**src/rtl/sram_march_tester.sv**
```systemverilog
// sram_march_tester: March C- built-in self-test initiator for one SRAM bank.
//
// Runs the six March C- elements over the whole bank, one request per cycle, and
// compares each read against the expected data background one cycle later.
//
// Ports:
//   clk_i, rst_i            clock, asynchronous active-high reset
//   start_i                 launch a test (honoured only while idle or done)
//   busy_o                  test in progress; this block owns the bank port
//   done_o, pass_o          test finished / no mismatch seen (valid while done_o)
//   fail_addr_o/elem_o      address and element index of the first mismatch
//   fail_cnt_o              saturating mismatch count
//   sram_*                  bank request port (req/we/addr/wdata/be/retention)
//   sram_rdata_i            read data, valid the cycle after a read request
module sram_march_tester #(
  parameter int unsigned NumWords     = 8192,
  parameter int unsigned AddrWidth    = $clog2(NumWords),
  parameter int unsigned FailCntWidth = 16
) (
  input  logic                    clk_i,
  input  logic                    rst_i,
  input  logic                    start_i,
  output logic                    busy_o,
  output logic                    done_o,
  output logic                    pass_o,
  output logic [AddrWidth-1:0]    fail_addr_o,
  output logic [2:0]              fail_elem_o,
  output logic [FailCntWidth-1:0] fail_cnt_o,
  output logic                    sram_req_o,
  output logic                    sram_we_o,
  output logic [AddrWidth-1:0]    sram_addr_o,
  output logic [31:0]             sram_wdata_o,
  output logic [3:0]              sram_be_o,
  output logic                    sram_set_retentive_no,
  input  logic [31:0]             sram_rdata_i
);

  localparam logic [AddrWidth-1:0]    LastAddr = AddrWidth'(NumWords - 1);
  localparam logic [AddrWidth-1:0]    AddrOne  = AddrWidth'(1);
  localparam logic [FailCntWidth-1:0] CntOne   = FailCntWidth'(1);
  localparam logic [FailCntWidth-1:0] CntMax   = '1;

  typedef enum logic [1:0] {StIdle, StRun, StDrain, StDone} state_e;

  state_e state_q, state_d;

  // RUN sub-state: element index, read/write phase, address
  logic [2:0]              elem_q, elem_d;
  logic                    wr_q, wr_d;
  logic [AddrWidth-1:0]    addr_q, addr_d;

  // Compare pipeline stage for the read issued last cycle
  logic                    cmp_valid_q, cmp_valid_d;
  logic [31:0]             cmp_exp_q, cmp_exp_d;
  logic [AddrWidth-1:0]    cmp_addr_q, cmp_addr_d;
  logic [2:0]              cmp_elem_q, cmp_elem_d;

  // Result registers
  logic [FailCntWidth-1:0] fail_cnt_q, fail_cnt_d;
  logic [AddrWidth-1:0]    fail_addr_q, fail_addr_d;
  logic [2:0]              fail_elem_q, fail_elem_d;
  logic                    done_q, done_d;
  logic                    pass_q, pass_d;

  logic                    launch;
  logic                    down;
  logic                    at_end;
  logic                    addr_done;
  logic                    elem_done;
  logic                    mismatch;
  logic [31:0]             rd_exp;
  logic [31:0]             wr_val;

  // Element decode: E3/E4 descend; E2/E4 read ones; E1/E3 write ones.
  assign down      = (elem_q == 3'd3) || (elem_q == 3'd4);
  assign at_end    = down ? (addr_q == '0) : (addr_q == LastAddr);
  // E0 and E5 are single-op elements; otherwise the write closes the address.
  assign addr_done = (elem_q == 3'd0) || (elem_q == 3'd5) || wr_q;
  assign elem_done = addr_done && at_end;
  assign rd_exp    = ((elem_q == 3'd2) || (elem_q == 3'd4)) ? '1 : '0;
  assign wr_val    = ((elem_q == 3'd1) || (elem_q == 3'd3)) ? '1 : '0;
  assign mismatch  = cmp_valid_q && (|(sram_rdata_i ^ cmp_exp_q));

  // ---------------------------------------------------------------------------
  // FSM: state register
  // ---------------------------------------------------------------------------
  always_ff @(posedge clk_i or posedge rst_i) begin
    if (rst_i) begin
      state_q <= StIdle;
    end else begin
      state_q <= state_d;
    end
  end

  // ---------------------------------------------------------------------------
  // FSM: next state
  // ---------------------------------------------------------------------------
  always_comb begin
    state_d = state_q;
    launch  = 1'b0;
    unique case (state_q)
      StIdle, StDone: begin
        if (start_i) begin
          launch  = 1'b1;
          state_d = StRun;
        end
      end
      StRun: begin
        if (elem_done && (elem_q == 3'd5)) begin
          state_d = StDrain;
        end
      end
      StDrain: state_d = StDone;
      default: state_d = StIdle;
    endcase
  end

  // ---------------------------------------------------------------------------
  // FSM: outputs (decoded from registers only)
  // ---------------------------------------------------------------------------
  always_comb begin
    busy_o       = 1'b0;
    sram_req_o   = 1'b0;
    sram_we_o    = 1'b0;
    sram_addr_o  = '0;
    sram_wdata_o = '0;
    unique case (state_q)
      StRun: begin
        busy_o       = 1'b1;
        sram_req_o   = 1'b1;
        sram_we_o    = wr_q;
        sram_addr_o  = addr_q;
        sram_wdata_o = wr_val;
      end
      StDrain: busy_o = 1'b1;
      default: ;
    endcase
  end

  assign sram_be_o             = 4'hF;
  assign sram_set_retentive_no = 1'b1;
  assign done_o                = done_q;
  assign pass_o                = pass_q;
  assign fail_cnt_o            = fail_cnt_q;
  assign fail_addr_o           = fail_addr_q;
  assign fail_elem_o           = fail_elem_q;

  // ---------------------------------------------------------------------------
  // Sequencer and compare datapath next state
  // ---------------------------------------------------------------------------
  always_comb begin
    elem_d = elem_q;
    wr_d   = wr_q;
    addr_d = addr_q;
    if (launch) begin
      elem_d = 3'd0;
      wr_d   = 1'b1;
      addr_d = '0;
    end else if (state_q == StRun) begin
      if (elem_done) begin
        if (elem_q != 3'd5) begin
          elem_d = elem_q + 3'd1;
          wr_d   = 1'b0;
          // Elements after E2 and E3 are the descending ones.
          addr_d = ((elem_q == 3'd2) || (elem_q == 3'd3)) ? LastAddr : '0;
        end
      end else if (addr_done) begin
        wr_d   = (elem_q == 3'd0);
        addr_d = down ? (addr_q - AddrOne) : (addr_q + AddrOne);
      end else begin
        wr_d = 1'b1;
      end
    end
  end

  always_comb begin
    cmp_valid_d = (state_q == StRun) && !wr_q;
    cmp_exp_d   = rd_exp;
    cmp_addr_d  = addr_q;
    cmp_elem_d  = elem_q;
  end

  always_comb begin
    fail_cnt_d  = fail_cnt_q;
    fail_addr_d = fail_addr_q;
    fail_elem_d = fail_elem_q;
    done_d      = done_q;
    pass_d      = pass_q;
    if (launch) begin
      fail_cnt_d  = '0;
      fail_addr_d = '0;
      fail_elem_d = '0;
      done_d      = 1'b0;
      pass_d      = 1'b0;
    end else begin
      if (mismatch) begin
        if (fail_cnt_q != CntMax) begin
          fail_cnt_d = fail_cnt_q + CntOne;
        end
        // Count never wraps back to zero, so zero means "no mismatch yet".
        if (fail_cnt_q == '0) begin
          fail_addr_d = cmp_addr_q;
          fail_elem_d = cmp_elem_q;
        end
      end
      // DRAIN folds in the final E5 read before the verdict is latched.
      if (state_q == StDrain) begin
        done_d = 1'b1;
        pass_d = (fail_cnt_d == '0);
      end
    end
  end

  always_ff @(posedge clk_i or posedge rst_i) begin
    if (rst_i) begin
      elem_q      <= '0;
      wr_q        <= 1'b0;
      addr_q      <= '0;
      cmp_valid_q <= 1'b0;
      cmp_exp_q   <= '0;
      cmp_addr_q  <= '0;
      cmp_elem_q  <= '0;
      fail_cnt_q  <= '0;
      fail_addr_q <= '0;
      fail_elem_q <= '0;
      done_q      <= 1'b0;
      pass_q      <= 1'b0;
    end else begin
      elem_q      <= elem_d;
      wr_q        <= wr_d;
      addr_q      <= addr_d;
      cmp_valid_q <= cmp_valid_d;
      cmp_exp_q   <= cmp_exp_d;
      cmp_addr_q  <= cmp_addr_d;
      cmp_elem_q  <= cmp_elem_d;
      fail_cnt_q  <= fail_cnt_d;
      fail_addr_q <= fail_addr_d;
      fail_elem_q <= fail_elem_d;
      done_q      <= done_d;
      pass_q      <= pass_d;
    end
  end

endmodule

```
**config.mk**
```make
export PLATFORM = asap7
export DESIGN_NAME = sram_march_tester
export DESIGN_NICKNAME = d
export VERILOG_FILES = /design/src/rtl/sram_march_tester.sv
export SDC_FILE = /design/constraint.sdc
export NUM_CORES = 1
export LEC_CHECK = 0
export ABC_AREA = 1
export BUFFER_PORTS_ARGS = -buffer_cell BUFx4_ASAP7_75t_R
export CAP_MARGIN = 20
export CORE_UTILIZATION = 45
export CORNER = WC
export DETAILED_ROUTE_END_ITERATION = 12
export HOLD_SLACK_MARGIN = 10.0
export PLACE_DENSITY = 0.69
export SLEW_MARGIN = 40
export SYNTH_ARGS = -nofsm -noshare
export SYNTH_HDL_FRONTEND = slang
export SYNTH_SLANG_ARGS = --single-unit
```
**constraint.sdc**
```tcl
# times in ps, capacitances in fF
create_clock -name clk_i -period 720 [get_ports clk_i]
set_input_delay 72 -clock clk_i [delete_from_list [all_inputs] [get_ports clk_i]]
set_output_delay 72 -clock clk_i [all_outputs]
set_load 1 [all_outputs]
```
==> flow_summary.rst <==
.. list-table::
   :header-rows: 1

   * - Metric
     - Value
   * - Run status
     - complete, no violations
   * - Maximum VDD drop
     - 1148 uV
   * - Post-synthesis sequential element count
     - 71
   * - Fraction of synthesis flops using an asynchronous set or reset pin
     - 100.0%
   * - Clock power frac
     - 15.0%
   * - Number of maximum-capacitance violations
     - 0
   * - Clock transition at the registers of the reported paths
     - 36 ps
   * - R2r worst-path depth
     - 12
   * - Synth Area per Inst
     - 0.1284 um2
   * - Drt first-iter violations
     - 124
   * - Total standard cell area after synthesis
     - 77.96 um2
   * - Internal Pwr Total
     - 225.9 uW
   * - Post CTS Setup Buffer Count
     - 0
   * - Share of the core filled with cells
     - 55.60%
   * - Number of iterations in the first detailed-routing pass
     - 4
   * - Minimum clock period after layout
     - 642.7 ps
   * - Net switching power
     - 183.1 uW
   * - Core footprint
     - 170.1 um2
   * - Kind of critical path
     - reg2reg
   * - Setup repair after global routing missed its margin
     - false
   * - Crit path launch type
     - flop
   * - Instance count after placement with tap cells included
     - 855
   * - Total count of max-transition violations in the final report
     - 0
   * - CP Capture Type
     - flop
   * - Post-Place Cell Area
     - 92.34 um2
   * - Data required time at the worst endpoint
     - 784 ps
   * - Via count of the first global-routing pass
     - 5346
   * - Routing usage on M3
     - 17.70%
   * - Top post-synthesis cells by area
     - DFFASRHQNx1 35%, NOR2x1 7.4%, OAI21x1 6.6%
   * - Global-route wire length before repair
     - 2.664 mm
   * - Sequential Power Share
     - 24.2%
   * - Number of buffers added on ports
     - 116
   * - Commonest non-fill, non-tap cell in the layout
     - BUFx4
   * - Post-CTS resize count
     - 0
   * - Drt total wl
     - 1.662 mm
   * - Buffers from clock root to sink, at most
     - 2
   * - Routed length on M3
     - 800 um
   * - Area leader, netlist
     - DFFASRHQNx1
   * - Clock tree root buffer cell
     - BUFx4
   * - CTS Hold Bufs
     - 0
   * - Synth warn
     - 1
   * - P&R area growth vs syn
     - 21.28%
   * - Clk sinks
     - 71
   * - TNS Setup
     - 0 ps
   * - WP data arrival
     - 706 ps
   * - Die height
     - 15.16 um
   * - Fill cell total of the finished layout
     - 925
   * - Proportion of layout cells with a drive suffix above 1
     - 34.27%
   * - Final setup violation count
     - 0
   * - Fmax
     - 1556 MHz
   * - Total number of vias
     - 5734
   * - M2 Track Usage GR
     - 20.71%
   * - Power density of the placed cells
     - 4339 mW/mm2
   * - Post-route setup slack
     - 77.35 ps
   * - Antenna fix cells
     - 0
   * - Layer with the highest usage
     - M2
   * - Total routing resource utilization after global routing
     - 9.001%
   * - Setup clock skew after layout
     - 7.002 ps
   * - Relative max-transition margin
     - 42.45%
   * - Pin count of the biggest net entering global routing
     - 46
   * - Final weighted congestion of routability-driven global placement
     - 0.5835
   * - Layout Cells excl Fill
     - 875
   * - Proportion of synthesized chip area in sequential cells
     - 34.52%
   * - Hold Violations, Final
     - 0
   * - Detailed placement HPWL
     - 1.304 mm
   * - Post-detailed-route count of antenna-violating nets
     - 0
   * - Grt total ovfl
     - 0
   * - Comb pwr share
     - 60.8%
   * - Multi-input combinational cell area
     - 42.27 um2
   * - Clock insertion delay at the later pin of the skew report
     - 94 ps
   * - Highest-count cells in the layout ignoring fill and taps
     - 125 x BUFx4, 86 x INVx1, 76 x TIEHIx1
   * - H-tree depth
     - 3
   * - Number of cells produced by synthesis
     - 607
   * - Total Die Area
     - 229.9 um2
   * - Number of vias per cell after detailed routing
     - 6.553
   * - M4 Wirelength
     - 163 um
   * - Final layout net count
     - 810
   * - Final period util
     - 89.26%
   * - Hold WC Path Type
     - in2async
   * - Number of top-level pins
     - 122
   * - Static leakage
     - 1.267 uW
   * - Finished layout cell area
     - 94.55 um2
   * - Row Count
     - 48
   * - Portion of synthesized cell area occupied by the leading cell type
     - 34.52%
   * - Max Fanout on Critical Path
     - 17
   * - Transition at the pin with the smallest max-transition slack
     - 184.2 ps
   * - Most common flop cell mapped by yosys
     - DFFASRHQNx1
   * - Clock tree from TritonCTS
     - built
   * - Number of distinct library cell variants in the gate-level netlist after synthesis
     - 35
   * - Switching portion of total power
     - 44.64%
   * - Sequential standard cell area
     - 26.91 um2
   * - Width of the die
     - 15.16 um
   * - TritonCTS Buffers
     - 9
   * - Routed length on M2
     - 639 um
   * - Post-DR wirelength/cell
     - 1.899 um
   * - DRC violation count after routing
     - 0
   * - Initial core utilization
     - 45.84%
   * - Global-route M4 utilization
     - 3.019%
   * - Pre-CTS worst setup slack
     - 84.16 ps
power groups by stage:
stage	Sequential, uW	Combinational [uW]	Clock, uW
3_3_place_gp	101	246	0
5_1_grt	100	262	65.6
2_1_floorplan	99.5	216	0
4_1_cts	99.3	249	62.8
6_report	99.2	249	61.7
3_5_place_dp	101	248	0
through the flow:
step                hold slack, ps  power (uW)
floorplan                    94.29       315.7
global placement             94.70       346.7
detailed placement           95.60       349.6
CTS                          21.50       411.4
global route                 18.27       428.1
finish                       17.26       410.3
cell type report:
| class | count | share of cell area (%) |
|---|---|---|
| clock buffers | 11 | 1.264 |
| clock inverters | 5 | 0.5243 |
| inverters | 92 | 4.441 |
| multi-input cells | 391 | 44.70 |
| flip-flops and latches | 71 | 28.47 |
| well taps | 96 | 2.961 |
| tie cells | 76 | 3.516 |
| repair buffers | 133 | 14.12 |
cell families (layout without fill, tap and decap cells):
group	after synthesis	in the layout	synth area share (%)
xor gates and xnor gates	33	33	6.826
buffers and inverters	144	241	11.20
and+or+nand+nor	239	239	29.83
DFF	71	71	34.52
adders and majority gates	1	1	0.2618
other	1	76	0.05611
AOI/OAI and AO/OA	118	118	17.30
routing by layer:
| layer | vias to the layer above | share of wire, % |
|---|---|---|
| M1 | 2174 | - |
| M2 | 3139 | 38 |
| M3 | 346 | 48 |
| M4 | 75 | 9.8 |
| M5 | 0 | 3.5 |
| M6 | 0 | 0 |
| M7 | - | 0 |
registers in the layout, indices dropped and copies added, names as in the netlist, 2 cells and up:
name / count
fail_cnt_o: 16
addr_q: 13
cmp_addr_q: 13
fail_addr_o: 13
cmp_elem_d: 3
cmp_elem_q: 3
fail_elem_o: 3
state_q: 2
critical path, cell delays in order, from the launching register on:
cell and delay [ps]:
DFFASRHQNx1 85, BUFx2 80, INVx2 55, AND2x2 46, NAND3x1 35, AOI22x1 28
AOI21x1 60, BUFx2 80, AND3x1 53, NOR2x1 23, NOR3x1 26, NAND2x1 18
OAI21x1 18
final timing paths:
| path | startpoint | end | slack [ps] |
|---|---|---|---|
| worst max register to register | cmp_exp_q[30] | pass_o | 77 |
| max in group asynchronous | rst_i | fail_addr_o[7] | 536 |
| worst min-delay path | rst_i | fail_elem_o[2] | 17 |
| worst min register to register | cmp_addr_q[11] | fail_addr_o[11] | 89 |
| worst max-delay path | cmp_exp_q[30] | pass_o | 77 |
| min in group clk_i | start_i | state_q[0] | 50 |
Yosys cell counts (13+ instances only):
master       number
AND2x2           35
AND3x1           39
AO21x1           19
AO22x2           16
AOI21x1          14
BUFx2            42
DFFASRHQNx1      71
INVx1            87
NAND2x1          48
NAND3x1          13
NOR2x1           66
OA21x2           21
OAI21x1          44
XOR2x2           28
Note: power is estimated with default switching activity, not from simulation.
